[config.mk]
export PLATFORM = asap7
export DESIGN_NAME = perceptron_weight_update_flat
export DESIGN_NICKNAME = d
export VERILOG_FILES = /design/src/rtl/perceptron_pkg.sv /design/src/rtl/perceptron_weight_update_if.sv /design/src/rtl/perceptron_weight_update_fx_mul_sat.sv /design/src/rtl/perceptron_weight_update.sv /design/src/flat_wrapper.sv
export SDC_FILE = /design/constraint.sdc
export NUM_CORES = 1
export LEC_CHECK = 0
export ABC_AREA = 1
export BUFFER_PORTS_ARGS = -buffer_cell BUFx4_ASAP7_75t_R
export CORE_MARGIN = 3
export CORE_UTILIZATION = 44
export CORNER = WC
export DETAILED_ROUTE_END_ITERATION = 10
export PLACE_DENSITY_LB_ADDON = 0.12
export SYNTH_ARGS = -nofsm -noshare
export SYNTH_HDL_FRONTEND = slang
export SYNTH_SLANG_ARGS = --single-unit
[constraint.sdc]
# times in ps, capacitances in fF
create_clock -name clk -period 1800 [get_ports clk]
set_input_delay 360 -clock clk [delete_from_list [all_inputs] [get_ports clk]]
set_output_delay 360 -clock clk [all_outputs]
set_load 5 [all_outputs]
[src/rtl/perceptron_pkg.sv]
// Shared fixed-point types, limits and FSM encoding for the perceptron training path.
// Words are signed Q2.3: 1.0 = 6'sd8, range [-4.0, +3.875].
package perceptron_pkg;

    typedef logic signed [5:0] fx_t;

    localparam fx_t FX_ONE = 6'sd8;
    localparam fx_t FX_MAX = 6'sd31;
    localparam fx_t FX_MIN = fx_t'(6'b100000);

    typedef enum logic [1:0] {
        IDLE   = 2'd0,
        CHECK  = 2'd1,
        UPDATE = 2'd2,
        DONE   = 2'd3
    } state_t;

endpackage

[src/rtl/perceptron_weight_update_if.sv]
// Control, operand and weight-store port bundle for perceptron_weight_update.
// slave = the update engine; master = whoever drives it and owns the weight store.
interface perceptron_weight_update_if #(
    parameter int N_INPUTS = 4,
    parameter int WIDTH    = 6,
    parameter int AW       = $clog2(N_INPUTS + 1)
);
    logic                       start;
    logic [N_INPUTS*WIDTH-1:0]  x_in;
    logic                       target;
    logic                       y_pred;
    logic signed [WIDTH-1:0]    lr;
    logic                       clr_mistakes;
    logic signed [WIDTH-1:0]    w_rd_data;
    logic [AW-1:0]              w_addr;
    logic signed [WIDTH-1:0]    w_wr_data;
    logic                       w_wr_en;
    logic                       busy;
    logic                       done;
    logic [7:0]                 mistakes;

    modport slave (
        input  start, x_in, target, y_pred, lr, clr_mistakes, w_rd_data,
        output w_addr, w_wr_data, w_wr_en, busy, done, mistakes
    );

    modport master (
        output start, x_in, target, y_pred, lr, clr_mistakes, w_rd_data,
        input  w_addr, w_wr_data, w_wr_en, busy, done, mistakes
    );
endinterface

[src/rtl/perceptron_weight_update_fx_mul_sat.sv]
// One learning-rule term: a*b, arithmetic shift right by FRAC (floor), clamp to WIDTH.
// Purely combinational.
module fx_mul_sat #(
    parameter int WIDTH = 6,
    parameter int FRAC  = 3
) (
    input  logic signed [WIDTH-1:0] a,
    input  logic signed [WIDTH-1:0] b,
    output logic signed [WIDTH-1:0] y
);
    localparam logic signed [2*WIDTH-1:0] HI = {{(WIDTH+1){1'b0}}, {(WIDTH-1){1'b1}}};
    localparam logic signed [2*WIDTH-1:0] LO = {{(WIDTH+1){1'b1}}, {(WIDTH-1){1'b0}}};

    logic signed [2*WIDTH-1:0] prod;
    logic signed [2*WIDTH-1:0] shf;

    always_comb begin
        prod = a * b;
        shf  = prod >>> FRAC;
        if (shf > HI)      y = HI[WIDTH-1:0];
        else if (shf < LO) y = LO[WIDTH-1:0];
        else               y = shf[WIDTH-1:0];
    end
endmodule

[src/rtl/perceptron_weight_update.sv]
// Perceptron learning rule: on a misclassification, rewrites every weight once per cycle.
// PERCEPTRON_BIAS_EN adds one extra pass step at index N_INPUTS with x = 1.0.
module perceptron_weight_update
    import perceptron_pkg::*;
#(
    parameter int N_INPUTS = 4,
    parameter int WIDTH    = 6,
    parameter int FRAC     = 3
) (
    input  logic                        clk,
    input  logic                        reset_l,
    perceptron_weight_update_if.slave   wif
);
    localparam int AW = $clog2(N_INPUTS + 1);
`ifdef PERCEPTRON_BIAS_EN
    localparam int W_CNT = N_INPUTS + 1;
`else
    localparam int W_CNT = N_INPUTS;
`endif
    localparam logic [AW-1:0] LAST = AW'(W_CNT - 1);
    localparam logic signed [WIDTH:0] SUM_HI = {2'b00, {(WIDTH-1){1'b1}}};
    localparam logic signed [WIDTH:0] SUM_LO = {2'b11, {(WIDTH-1){1'b0}}};

    state_t                    state_q, state_d;
    logic [N_INPUTS*WIDTH-1:0] x_q, x_d;
    logic                      tgt_q, tgt_d;
    logic                      ypred_q, ypred_d;
    logic signed [WIDTH-1:0]   lr_q, lr_d;
    logic [AW-1:0]             idx_q, idx_d;
    logic [7:0]                mistakes_q, mistakes_d;

    logic signed [WIDTH-1:0]   x_sel;
    logic signed [WIDTH-1:0]   delta;
    logic signed [WIDTH:0]     w_ext, d_ext, sum;
    logic signed [WIDTH-1:0]   sum_sat;
    logic                      err;

    assign err = (tgt_q != ypred_q);

    always_comb begin
        state_d = state_q;
        x_d     = x_q;
        tgt_d   = tgt_q;
        ypred_d = ypred_q;
        lr_d    = lr_q;
        case (state_q)
            IDLE: begin
                if (wif.start) begin
                    state_d = CHECK;
                    x_d     = wif.x_in;
                    tgt_d   = wif.target;
                    ypred_d = wif.y_pred;
                    lr_d    = wif.lr;
                end
            end
            CHECK:   state_d = err ? UPDATE : DONE;
            UPDATE:  if (idx_q == LAST) state_d = DONE;
            DONE:    state_d = IDLE;
            default: state_d = IDLE;
        endcase
    end

    always_ff @(posedge clk or negedge reset_l) begin
        if (!reset_l) begin
            state_q <= IDLE;
            x_q     <= '0;
            tgt_q   <= 1'b0;
            ypred_q <= 1'b0;
            lr_q    <= '0;
        end else begin
            state_q <= state_d;
            x_q     <= x_d;
            tgt_q   <= tgt_d;
            ypred_q <= ypred_d;
            lr_q    <= lr_d;
        end
    end

    always_comb begin
        idx_d = idx_q;
        if (state_q == CHECK)       idx_d = '0;
        else if (state_q == UPDATE) idx_d = idx_q + 1'b1;
    end

    always_ff @(posedge clk or negedge reset_l) begin
        if (!reset_l) idx_q <= '0;
        else          idx_q <= idx_d;
    end

    // Clear wins over a same-cycle increment.
    always_comb begin
        mistakes_d = mistakes_q;
        if (wif.clr_mistakes)
            mistakes_d = '0;
        else if (state_q == CHECK && err && mistakes_q != 8'hFF)
            mistakes_d = mistakes_q + 8'd1;
    end

    always_ff @(posedge clk or negedge reset_l) begin
        if (!reset_l) mistakes_q <= '0;
        else          mistakes_q <= mistakes_d;
    end

    always_comb begin
        x_sel = '0;
        for (int i = 0; i < N_INPUTS; i++) begin
            if (idx_q == AW'(i)) x_sel = x_q[i*WIDTH +: WIDTH];
        end
`ifdef PERCEPTRON_BIAS_EN
        if (idx_q == AW'(N_INPUTS)) x_sel = WIDTH'(FX_ONE);
`endif
    end

    fx_mul_sat #(.WIDTH(WIDTH), .FRAC(FRAC)) u_mul (
        .a (lr_q),
        .b (x_sel),
        .y (delta)
    );

    // Sign of the error selects add or subtract; one guard bit makes it overflow-free.
    always_comb begin
        w_ext = {wif.w_rd_data[WIDTH-1], wif.w_rd_data};
        d_ext = {delta[WIDTH-1], delta};
        sum   = tgt_q ? (w_ext + d_ext) : (w_ext - d_ext);
        if (sum > SUM_HI)      sum_sat = SUM_HI[WIDTH-1:0];
        else if (sum < SUM_LO) sum_sat = SUM_LO[WIDTH-1:0];
        else                   sum_sat = sum[WIDTH-1:0];
    end

    always_comb begin
        wif.w_wr_en   = (state_q == UPDATE);
        wif.w_addr    = wif.w_wr_en ? idx_q : '0;
        wif.w_wr_data = wif.w_wr_en ? sum_sat : '0;
        wif.busy      = (state_q != IDLE);
        wif.done      = (state_q == DONE);
        wif.mistakes  = mistakes_q;
    end
endmodule

[src/flat_wrapper.sv]
// flat-port wrapper written by rule: the top's interface ports become plain ports
module perceptron_weight_update_flat import perceptron_pkg::*;
#(
    parameter int N_INPUTS = 4,
    parameter int WIDTH    = 6,
    parameter int FRAC     = 3
)
  (clk, reset_l, wif_start, wif_x_in, wif_target, wif_y_pred, wif_lr, wif_clr_mistakes, wif_w_rd_data, wif_w_addr, wif_w_wr_data, wif_w_wr_en, wif_busy, wif_done, wif_mistakes);
  perceptron_weight_update_if #(.N_INPUTS(N_INPUTS), .WIDTH(WIDTH)) wif_i ();
  input  logic clk;
  input  logic reset_l;
  input wire logic [$bits(wif_i.start)-1:0] wif_start;
  input wire logic [$bits(wif_i.x_in)-1:0] wif_x_in;
  input wire logic [$bits(wif_i.target)-1:0] wif_target;
  input wire logic [$bits(wif_i.y_pred)-1:0] wif_y_pred;
  input wire logic [$bits(wif_i.lr)-1:0] wif_lr;
  input wire logic [$bits(wif_i.clr_mistakes)-1:0] wif_clr_mistakes;
  input wire logic [$bits(wif_i.w_rd_data)-1:0] wif_w_rd_data;
  output wire logic [$bits(wif_i.w_addr)-1:0] wif_w_addr;
  output wire logic [$bits(wif_i.w_wr_data)-1:0] wif_w_wr_data;
  output wire logic [$bits(wif_i.w_wr_en)-1:0] wif_w_wr_en;
  output wire logic [$bits(wif_i.busy)-1:0] wif_busy;
  output wire logic [$bits(wif_i.done)-1:0] wif_done;
  output wire logic [$bits(wif_i.mistakes)-1:0] wif_mistakes;
  assign wif_i.start = wif_start;
  assign wif_i.x_in = wif_x_in;
  assign wif_i.target = wif_target;
  assign wif_i.y_pred = wif_y_pred;
  assign wif_i.lr = wif_lr;
  assign wif_i.clr_mistakes = wif_clr_mistakes;
  assign wif_i.w_rd_data = wif_w_rd_data;
  assign wif_w_addr = wif_i.w_addr;
  assign wif_w_wr_data = wif_i.w_wr_data;
  assign wif_w_wr_en = wif_i.w_wr_en;
  assign wif_busy = wif_i.busy;
  assign wif_done = wif_i.done;
  assign wif_mistakes = wif_i.mistakes;
  perceptron_weight_update #(.N_INPUTS(N_INPUTS), .WIDTH(WIDTH), .FRAC(FRAC)) u_core (.clk(clk), .reset_l(reset_l), .wif(wif_i));
endmodule
After elaboration in Yosys (flattened, before gate mapping)
Cells that the tools add are included.

storage, ports and cells
  bits in registers = 45
  bits of input ports = 42

operators by class
  add/subtract/negate cells = 4
  multipliers = 1
  magnitude comparators = 4
  equality and inequality tests = 10
  multiplexer cells = 19
  reduce and logical (&&, ||, !) cells = 9

operator list
  cell                                                            number
  two-way mux 6 bit                                               9
  two-way mux 8 bit                                               2
  multiplier 6 x 6 -> 12 bit                                      1
  greater-than comparator 9 x 6 -> 1 bit (second input constant)  1
  less-than comparator 9 x 6 -> 1 bit (second input constant)     1
  two-way mux 3 bit                                               3
  adder 8 x 1 -> 8 bit (second input constant)                    1
  != test 8 bit (second input constant)                           1
  case mux 2 bit (4 select lines)                                 1
  adder 6 x 6 -> 7 bit                                            1
  greater-than comparator 7 x 6 -> 1 bit (second input constant)  1
  less-than comparator 7 x 6 -> 1 bit (second input constant)     1
  two-way mux 7 bit                                               1
  subtractor 6 x 6 -> 7 bit                                       1
  == test 3 x 2 -> 1 bit (second input constant)                  2
  nonzero test 2 bit                                              3
  == test 2 bit (second input constant)                           2
  two-way mux 2 bit                                               2
  AND reduction 2 bit                                             2
  adder 3 x 1 -> 3 bit (second input constant)                    1
  == test 3 x 1 -> 1 bit (second input constant)                  1
  logical NOT 3 bit                                               1
  == test 2 x 1 -> 1 bit (second input constant)                  1
  logical AND 1 bit                                               2
  5 further kinds                                                 5

Longest topological paths before layout
Gate-level depths: netlist of run 1.

  depth after elaboration = 15
  gate-level depth with buffers = 38
  depth with buffers taken out = 36

Hierarchy
Synthesis of run 1 repeated with hierarchy kept, for this count alone.

second synthesis, totals
  cell total of the unflattened synthesis = 538
  area, all modules = 64.910 um2

by module, submodules not included
  module                    instances  cells an instance  area each (um2)  sequential area each (um2)
  perceptron_weight_update  1          329                42.107           17.059
  fx_mul_sat                1          209                22.803           0.000

Worst setup path before layout of run 1
No wires, ideal clock.

  kind = flip-flop to output port
  start point = register u_core.idx_q[0]
  end point = output port wif_w_wr_data[0]
  arrival time = 1584.7 ps
  data required time = 1440.0 ps
  setup slack = -144.7 ps
  stages on the path, launching flop included = 38
  buffers on the path = 2
  cell sequence = DFFASRHQNx1 -> BUFx12f -> NAND2x2 -> BUFx6f -> NOR2x1 -> INVx1 -> AOI21x1 -> NOR2x1 -> NOR2x1 -> FAx1 -> INVx1 -> FAx1 -> INVx1 -> FAx1 -> FAx1 -> INVx1 -> NOR2x1 -> FAx1 -> [... 2 more ...] -> INVx1 -> AO21x1 -> OA21x2 -> INVx1 -> OAI21x1 -> NAND2x2 -> OAI21x1 -> NAND2x2 -> OAI21x1 -> OA21x2 -> FAx1 -> INVx1 -> FAx1 -> MAJx2 -> AOI21x1 -> XNOR2x2 -> OAI21x1 -> NOR2x1

on the way
  longest elaborated chain between the ends = 15
  elaborated cells on any way between the ends = 21
  those cells by class = add/sub: 2; mul: 1; order compare: 4; eq/ne: 3; mux: 10; reduce/logical: 1

RTL lines
  what                                                               line                                       text
  start: declaration                                                 perceptron_weight_update.sv:29             logic [AW-1:0] idx_q, idx_d;
  start signal: assignment                                           perceptron_weight_update.sv:87             else idx_q <= idx_d;
  logical NOT 3 bit                                                  perceptron_weight_update.sv:107            if (idx_q == AW'(i)) x_sel = x_q[i*WIDTH +: WIDTH];
  two-way mux 6 bit (3 in series)                                    perceptron_weight_update.sv:107
  two-way mux 6 bit *                                                perceptron_weight_update.sv:107
  multiplier 6 x 6 -> 12 bit *                                       perceptron_weight_update_fx_mul_sat.sv:18  prod = a * b;
  less-than comparator 9 x 6 -> 1 bit                                perceptron_weight_update_fx_mul_sat.sv:21  else if (shf < LO) y = LO[WIDTH-1:0];
  two-way mux 6 bit                                                  perceptron_weight_update_fx_mul_sat.sv:21
  two-way mux 6 bit *                                                perceptron_weight_update_fx_mul_sat.sv:20  if (shf > HI) y = HI[WIDTH-1:0];
  subtractor 6 x 6 -> 7 bit or adder 6 x 6 -> 7 bit (tied branches)  perceptron_weight_update.sv:124            sum = tgt_q ? (w_ext + d_ext) : (w_ext - d_ext);
  two-way mux 7 bit *                                                perceptron_weight_update.sv:124
  less-than comparator 7 x 6 -> 1 bit                                perceptron_weight_update.sv:126            else if (sum < SUM_LO) sum_sat = SUM_LO[WIDTH-1:0];
  two-way mux 6 bit                                                  perceptron_weight_update.sv:126
  two-way mux 6 bit *                                                perceptron_weight_update.sv:125            if (sum > SUM_HI) sum_sat = SUM_HI[WIDTH-1:0];
  two-way mux 6 bit *                                                perceptron_weight_update.sv:133            wif.w_wr_data = wif.w_wr_en ? sum_sat : '0;
  end: declaration                                                   flat_wrapper.sv:20                         output wire logic [$bits(wif_i.w_wr_data)-1:0] wif_w_wr_data;

Every way passes the cells marked *; elsewhere a longest branch is shown, timed or not.

Final worst setup path of run 1
  start point = register u_core.idx_q[2]
  end point = output port wif_w_wr_data[2]

The elaborated chain is that of the path after synthesis.

==> results.json, run 1 <==
{
  "nFillCells": 910,
  "regArea_um2": 17.1,
  "area_growth_pct": 29.9,
  "grt_pass1_wl_mm": 2.47,
  "rsz0062_at_grt": "yes",
  "crit_path_end": "wif_w_wr_data[2]",
  "drc": 0,
  "synth_comb_area_leader": "simple AND/OR/NAND/NOR gates",
  "portBuffers": 61,
  "grt_start_max_net_pins": 47,
  "ff2ff_path_depth": 4,
  "seq_area_frac_synth_pct": 23.8,
  "critical_path_peak_fanout": 6,
  "htreeDepth": 2,
  "num-nets-final": 895,
  "grt.overflow.total": 0,
  "cts_tree": "done",
  "antenna_cells": 0,
  "clkSinkCount": 45,
  "multi_input_area_um2": 48.7,
  "wl_mm": 1.51,
  "final_cell_mix": "BUFx2 (111), INVx1 (96), NOR2x1 (94), BUFx4 (60), AO21x1 (51)",
  "start_util_pct": 45.4,
  "max-cap-violations": 0,
  "syn_inst": 600,
  "die_area_um2": 352,
  "rrSetupSlack_ps": 1247,
  "drive_gt1_share_pct": 35.7,
  "startpoint": "u_core.idx_q[2]",
  "mostFrequentLayoutCell": "BUFx2",
  "r2r_start": "u_core.state_q[0]",
  "synthesis.area_um2": 71.8,
  "violations": "negative setup slack",
  "cp_slowest_cell": "FAx1",
  "synth_compound_area_share_pct": 23.1,
  "ys_ff_latch": 45,
  "end_kind": "primary output",
  "synthAdderAreaFrac_pct": 7.01,
  "io_pins": 62,
  "max_slew_margin_pct": 23.7,
  "finalHoldViolCount": 0,
  "tightest_slew_ps": 244,
  "routed_via_density": 5.89,
  "synthSimpleGateAreaFrac_pct": 31.3,
  "dr.first_iter.drc_count": 82,
  "dp_hpwl_mm": 1.34,
  "arrival_ps": 1586,
  "grt_pass1_vias": 5388,
  "wire_per_inst_um": 1.63,
  "firstDrtPassIters": 4,
  "ant_nets": 0,
  "yosysWarnings": 1,
  "cp-start-kind": "flop",
  "whs_ps": 96.1,
  "ys_async_sr_fraction_pct": 100,
  "gp_congestion": 0.594,
  "synth.avg_cell_area_um2": 0.120,
  "cp_data_required_time_ps": 1440,
  "die_h_um": 18.8,
  "synth_xor_area_share_pct": 5.83,
  "finalSetupTns_ps": -815,
  "period_minus_slack_ps": 1946,
  "dieWidth_um": 18.8,
  "fin_skew_ps": 5.40,
  "cts_root_buf": "BUFx4",
  "track_usage_pct": 5.30,
  "period_share_pct": 108,
  "critPathKind": "reg -> out",
  "status": "complete, but fails checks",
  "synthFlopType": "DFFASRHQNx1",
  "path_clk_slew_ps": 39,
  "cp_slowest_stage_delay_ps": 115,
  "hold_buffers": 0,
  "synth_cell_type_count": 34,
  "hold_path.class": "reg -> reg",
  "reg2reg_to": "u_core.x_q[0]",
  "cts_max_path_buffers": 2,
  "timing.critical_path.mode_cell": "FAx1",
  "num_rows": 46,
  "clock_latency_ps": 83,
  "core-area_um2": 158,
  "fmax_mhz": 514,
  "vias": 5431,
  "slew_viol_final": 0,
  "numCtsBuffers": 5,
  "setup_slack_ps": -146,
  "finalSetupViolations": 6
}
==> metrics by stage <==
step                      worst slack (ps)  std cells  instance area [µm²]  util (%)
after global routing                  -240        922                 93.3      58.9
after floorplan                       -134        644                 73.9         -
after global placement                -110        893                 89.9      56.8
after detailed placement              -125        893                 89.9      56.8
final                                 -146        922                 93.3      58.9
after CTS                             -179        912                 92.4      58.4
==> cell usage after synthesis (3+ instances only) <==
| cell type | number | area share (%) |
|---|---|---|
| AO21x1 | 51 | 6.2 |
| NOR3x1 | 18 | 4.0 |
| NAND3x1 | 7 | 1.6 |
| DFFASRHQNx1 | 45 | 24 |
| AND3x1 | 15 | 1.8 |
| AND2x2 | 25 | 3.0 |
| XNOR2x2 | 5 | 1.1 |
| OA21x2 | 12 | 1.7 |
| NAND2x2 | 7 | 1.4 |
| FAx1 | 24 | 6.8 |
| OAI21x1 | 42 | 6.8 |
| INVx1 | 100 | 6.1 |
| INVx3 | 3 | 0.30 |
| NOR2x1 | 101 | 12 |
| NAND2x1 | 42 | 5.1 |
| BUFx2 | 14 | 1.4 |
| NOR2x2 | 6 | 1.2 |
| AOI21x1 | 43 | 7.0 |
| XOR2x2 | 20 | 4.5 |
| OR3x1 | 3 | 0.37 |
==> cell type report <==
class                           count  share of cell area, %
Sequential cell                    45                   18.3
Timing Repair Buffer              196                   18.5
Tap cell                           92                   2.88
Clock buffer                        7                  0.953
Multi-Input combinational cell    433                   52.2
Clock inverter                      1                  0.109
Tie cell                           45                   2.11
Inverter                          103                   4.99
==> registers in the layout, indices dropped and copies added, names as in the netlist <==
| signal | cells |
|---|---|
| u_core.lr_q | 6 |
| u_core.x_q | 24 |
| u_core.wif.mistakes | 8 |
| u_core.idx_q | 3 |
| u_core.state_q | 2 |
| u_core.ypred_q | 1 |
| u_core.tgt_q | 1 |
==> cells by family (layout without fill, tap and decap cells) <==
group / after synthesis / count (layout)
adders and majority gates: 25 / 25
and+or+nand+nor: 227 / 227
xor gates and xnor gates: 26 / 26
other: 1 / 45
buffers and inverters: 121 / 307
AOI/OAI and AO/OA: 155 / 155
DFF: 45 / 45
==> per-layer routing <==
| metal | wire length, µm | GRT usage, % |
|---|---|---|
| M7 | 0 | 0 |
| M6 | 0 | 0 |
| M5 | 55 | 1.30 |
| M4 | 106 | 1.91 |
| M3 | 821 | 12.0 |
| M2 | 524 | 10.1 |
==> worst max-delay path: cells and delay by family (launching register included) <==
| kind | cells | cell delay (ps) |
|---|---|---|
| AND/OR/NAND/NOR | 9 | 260 |
| flip-flops | 1 | 107 |
| XOR/XNOR | 1 | 62 |
| AO/OA/AOI/OAI | 8 | 275 |
| buffers and inverters | 11 | 306 |
| adder cells (fa/ha/maj) | 8 | 488 |
==> timing repair <==
item                                    in CTS  in global routing
pin swaps                                   39                 23
gates cloned                                 0                  0
setup buffers                               11                 10
resized for setup                           25                  6
endpoints found under the setup margin       6                  6
==> worst min-delay path by stage <==
stage                           startpoint                endpoint  slack (ps)  depth (start not counted)
finish              u_core.wif.mistakes[6]  u_core.wif.mistakes[6]          96                          1
global route        u_core.wif.mistakes[6]  u_core.wif.mistakes[6]         100                          1
CTS                 u_core.wif.mistakes[6]  u_core.wif.mistakes[6]          97                          1
detailed placement  u_core.wif.mistakes[6]  u_core.wif.mistakes[6]          97                          1
global placement    u_core.wif.mistakes[6]  u_core.wif.mistakes[6]          92                          1
floorplan           u_core.wif.mistakes[6]  u_core.wif.mistakes[6]          88                          1
Power of run 1 is left out: the tool's default activity adds up to more than one toggle a clock period on the data nets, which glitch-free logic cannot reach.
==> run 2, diff against run 1 <==
CORE_MARGIN = 1   (was 3)
MAX_ROUTING_LAYER = M5   (was default)
==> results.json, run 2 (synthesized netlist as in run 1, its figures left out) <==
{
  "status": "complete, but fails checks",
  "violations": "negative setup slack",
  "max-cap-violations": 0,
  "grt_start_max_net_pins": 65,
  "max_slew_margin_pct": 30.7,
  "arrival_ps": 1568,
  "gp_congestion": 0.688,
  "slew_viol_final": 0,
  "wl_m4_um": 56,
  "finalSetupTns_ps": -724,
  "cts_max_path_buffers": 2,
  "drc": 0,
  "start_util_pct": 44.4,
  "largest_reg_flops": 24,
  "dr.first_iter.drc_count": 91,
  "dp_hpwl_mm": 1.20,
  "cts_root_buf": "BUFx4",
  "finalHoldViolCount": 0,
  "portBuffers": 61,
  "track_usage_pct": 10.7,
  "final_cell_mix": "BUFx2 (103), INVx1 (96), NOR2x1 (94), BUFx4 (60), AO21x1 (51)",
  "routed_via_density": 5.91,
  "cp_data_required_time_ps": 1440,
  "mostFrequentLayoutCell": "BUFx2",
  "grt.overflow.total": 0,
  "m2_length_um": 519,
  "die_h_um": 14.8,
  "critical_path_peak_fanout": 5,
  "hold_buffers": 0,
  "dieWidth_um": 14.8,
  "clkSinkCount": 45,
  "numCtsBuffers": 5,
  "num-nets-final": 886,
  "finalSetupViolations": 6,
  "core-area_um2": 162,
  "end_kind": "primary output",
  "cp_slowest_stage_delay_ps": 121,
  "ant_nets": 0,
  "cts_tree": "done",
  "grt_pass1_wl_mm": 2.36,
  "num_rows": 47,
  "vias": 5399,
  "die_area_um2": 218,
  "critPathKind": "reg -> out",
  "whs_ps": 96.6,
  "wl_m3_um": 739,
  "period_share_pct": 107,
  "area_growth_pct": 29.0,
  "firstDrtPassIters": 4,
  "setup_slack_ps": -128,
  "rsz0062_at_grt": "yes",
  "path_clk_slew_ps": 36,
  "wire_per_inst_um": 1.49,
  "rrSetupSlack_ps": 1308,
  "htreeDepth": 2,
  "grt_pass1_vias": 5415,
  "tightest_slew_ps": 222,
  "clock_latency_ps": 82,
  "period_minus_slack_ps": 1928,
  "cp-start-kind": "flop",
  "cp_slowest_cell": "FAx1",
  "nFillCells": 924,
  "io_pins": 62,
  "hold_path.class": "reg -> reg",
  "cp_top_family": "adder cells",
  "wl_mm": 1.36,
  "regMostFlops": "u_core.x_q",
  "antenna_cells": 0,
  "fmax_mhz": 519,
  "drive_gt1_share_pct": 34.9,
  "critPathBufInv": 10,
  "fin_skew_ps": 4.81
}
run 2: changes by cell type in the layout (fill, tap and decap cells not counted), sizes merged:
cell,change
BUF,-10
run 2: layout make-up:
| class | count | area [µm²] | area share [%] |
|---|---|---|---|
| clock buffer | 6 | 0.685 | 0.740 |
| clock inverter | 1 | 0.0875 | 0.0944 |
| inverter | 103 | 4.65 | 5.02 |
| multi-input combinational | 433 | 48.7 | 52.5 |
| sequential | 45 | 17.1 | 18.4 |
| tap | 94 | 2.74 | 2.96 |
| tie | 45 | 1.97 | 2.12 |
| timing repair buffer | 187 | 16.8 | 18.1 |
run 2: metal layers:
layer	up-vias	part of all wire, %	global-route usage [%]
M7	-	0	-
M6	0	0	-
M5	0	3.4	1.92
M4	48	4.1	1.14
M3	192	54	18.4
M2	2923	38	18.1
M1	2236	-	-
run 2: repair_timing:
action                     in CTS  in global routing
gates resized for setup        28                  4
pin swaps                      27                 17
setup endpoints to repair       6                  6
setup buffers                   8                  1
run 2: per-stage QoR:
| step | setup WS (ps) | instance area (µm²) | std cells | utilization [%] |
|---|---|---|---|---|
| final | -128 | 92.6 | 914 | 57.3 |
| after global placement | -104 | 90.1 | 898 | 55.7 |
| after detailed placement | -130 | 90.1 | 898 | 55.7 |
| after floorplan | -134 | 73.9 | 644 | - |
| after global routing | -205 | 92.6 | 914 | 57.3 |
| after CTS | -159 | 92.4 | 913 | 57.1 |
run 2: worst register-to-register path: stages (launching register included):
cell         delay, ps
DFFASRHQNx1         98
INVx1               39
AND4x1              61
AND3x1              47
AND2x2              33
INVx1               10
OA21x2              46
AND2x2              40
INVx1               19
OR3x1               33
AND3x1              39
run 2: worst paths after layout:
check | startpoint | end | cells after the start
worst min-delay path | u_core.wif.mistakes[6] | u_core.wif.mistakes[6] | 1
worst max register to register | u_core.wif.mistakes[0] | u_core.wif.mistakes[5] | 10
worst max-delay path | u_core.idx_q[2] | wif_w_wr_data[4] | 34
min in group asynchronous | reset_l | u_core.wif.mistakes[6] | 1
worst min register to register | u_core.wif.mistakes[6] | u_core.wif.mistakes[6] | 1
max in group asynchronous | reset_l | u_core.lr_q[0] | 1
Power of run 2 is left out for the same reason.
==> run 3, diff against run 2 <==
ABC_AREA = 0   (was 1)
==> results.json, run 3 <==
{
  "end_kind": "primary output",
  "fin_skew_ps": 5.08,
  "ant_nets": 0,
  "synth_cell_type_count": 42,
  "synthesis.area_um2": 66.3,
  "setup_slack_ps": -214,
  "num_rows": 45,
  "cp_slowest_cell": "DFFASRHQNx1",
  "place_area_um2": 84.6,
  "yosysWarnings": 1,
  "numCtsBuffers": 5,
  "io_pins": 62,
  "mostFrequentLayoutCell": "BUFx2",
  "timing.critical_path.mode_cell": "FAx1",
  "cp_data_required_time_ps": 1440,
  "arrival_ps": 1654,
  "place_ws_ps": -157,
  "hold_buffers": 0,
  "critical_path_peak_fanout": 7,
  "ys_async_sr_fraction_pct": 100,
  "seq_area_frac_synth_pct": 25.7,
  "ys_ff_latch": 45,
  "cts_root_buf": "BUFx4",
  "synth.avg_cell_area_um2": 0.128,
  "dieWidth_um": 14.3,
  "antenna_cells": 0,
  "use_m2_pct": 17.2,
  "cp-start-kind": "flop",
  "max_slew_margin_pct": 41.5,
  "period_minus_slack_ps": 2014,
  "grt_pass1_wl_mm": 2.19,
  "hold_path.class": "reg -> reg",
  "drive_gt1_share_pct": 45.2,
  "final_util_pct": 58.2,
  "gp_congestion": 0.611,
  "vias": 5099,
  "slew_viol_final": 0,
  "globalRoutem3Util_pct": 17.1,
  "firstDrtPassIters": 4,
  "grt_start_max_net_pins": 59,
  "wl_mm": 1.27,
  "largest_reg_flops": 24,
  "htreeDepth": 2,
  "synthTopCellsByArea": "DFFASRHQNx1 (26%), NOR2x1 (8.0%), FAx1 (7.4%)",
  "critPathKind": "reg -> out",
  "track_usage_pct": 10.2,
  "max-cap-violations": 0,
  "grt.overflow.total": 0,
  "regMostFlops": "u_core.x_q",
  "area_growth_pct": 30.2,
  "synth_most_common_cell": "INVx1",
  "synthFlopType": "DFFASRHQNx1",
  "status": "complete, but fails checks",
  "core-area_um2": 148,
  "clkSinkCount": 45,
  "period_share_pct": 112,
  "tightest_slew_ps": 187,
  "finalHoldViolCount": 0,
  "grt.m4_usage_pct": 1.19,
  "cts_tree": "done",
  "num-nets-final": 798,
  "dp_hpwl_mm": 1.06,
  "grt_pass1_vias": 4973,
  "routed_via_density": 6.20,
  "final_cell_mix": "BUFx2 (113), INVx1 (66), BUFx4 (60), NOR2x1 (59), AO21x1 (48)",
  "dr.first_iter.drc_count": 128,
  "final_area_um2": 86.3,
  "path_clk_slew_ps": 38,
  "fmax_mhz": 497,
  "drc": 0,
  "cts_max_path_buffers": 2,
  "die_h_um": 14.3,
  "finalSetupTns_ps": -1236,
  "cp_slowest_stage_delay_ps": 117,
  "synth.largest_area_cell": "DFFASRHQNx1",
  "rsz0062_at_grt": "yes",
  "finalSetupViolations": 6,
  "start_util_pct": 44.7,
  "portBuffers": 61,
  "busiest_layer": "M2",
  "violations": "negative setup slack",
  "synth_top_area_share_pct": 25.7,
  "syn_inst": 518,
  "die_area_um2": 204,
  "clock_latency_ps": 82,
  "synthTopCellsByCount": "INVx1 (68), NOR2x1 (61), AO21x1 (48)",
  "wire_per_inst_um": 1.54
}
[run 3: path summary, 6_finish.rpt]
path | end | slack, ps | depth (start not counted) | startpoint
hold reg to reg | u_core.wif.mistakes[3] | 111 | 2 | u_core.wif.mistakes[3]
hold / removal | u_core.wif.mistakes[3] | 111 | 2 | u_core.wif.mistakes[3]
setup reg to reg | u_core.wif.mistakes[3] | 1291 | 8 | u_core.state_q[1]
setup / recovery | wif_w_wr_data[0] | -214 | 32 | u_core.idx_q[0]
max in group asynchronous | u_core.lr_q[4] | 1450 | 1 | reset_l
min in group asynchronous | u_core.wif.mistakes[3] | 301 | 1 | reset_l
[run 3: logic make-up after synthesis]
kind of cell    synth area share [%]
simple gates                    25.0
compound gates                  23.6
buf+inv                         7.81
flops                           25.7
xor+xnor                        8.99
fa+ha+maj                       8.78
other cells                   0.0660
[run 3: stage by stage]
step,instances,hold slack [ps]
2_1_floorplan,562,105
3_3_place_gp,809,109
3_5_place_dp,809,110
4_1_cts,819,111
5_1_grt,822,116
6_report,822,111
[run 3: area by class of cell]
| type | count | area, µm² |
|---|---|---|
| Timing Repair Buffer | 191 | 16.4 |
| Clock inverter | 1 | 0.0729 |
| Clock buffer | 6 | 0.714 |
| Fill cell | 852 | 62.0 |
| Multi-Input combinational cell | 376 | 44.4 |
| Sequential cell | 45 | 17.1 |
| Tap cell | 90 | 2.62 |
| Inverter | 68 | 3.00 |
| Tie cell | 45 | 1.97 |
[run 3: routing by layer]
| metal | wire length (µm) | up-vias |
|---|---|---|
| M1 | - | 2068 |
| M2 | 490 | 2801 |
| M3 | 681 | 187 |
| M4 | 55 | 43 |
| M5 | 40 | 0 |
| M6 | 0 | 0 |
| M7 | 0 | - |
[run 3: critical path: cells and delay by family, from the launching register on]
| kind | cells | cell delay, ps |
|---|---|---|
| fa+ha+maj | 8 | 500 |
| compound gates | 9 | 377 |
| simple gates | 8 | 354 |
| buf+inv | 6 | 174 |
| flops | 1 | 117 |
| xor+xnor | 1 | 45 |
[run 3: repair_timing]
action	in CTS	in global routing
gates resized for setup	17	2
pin swaps	25	8
gates cloned	1	0
setup buffers	2	5
setup endpoints to repair	6	6
Power of run 3 is left out for the same reason.
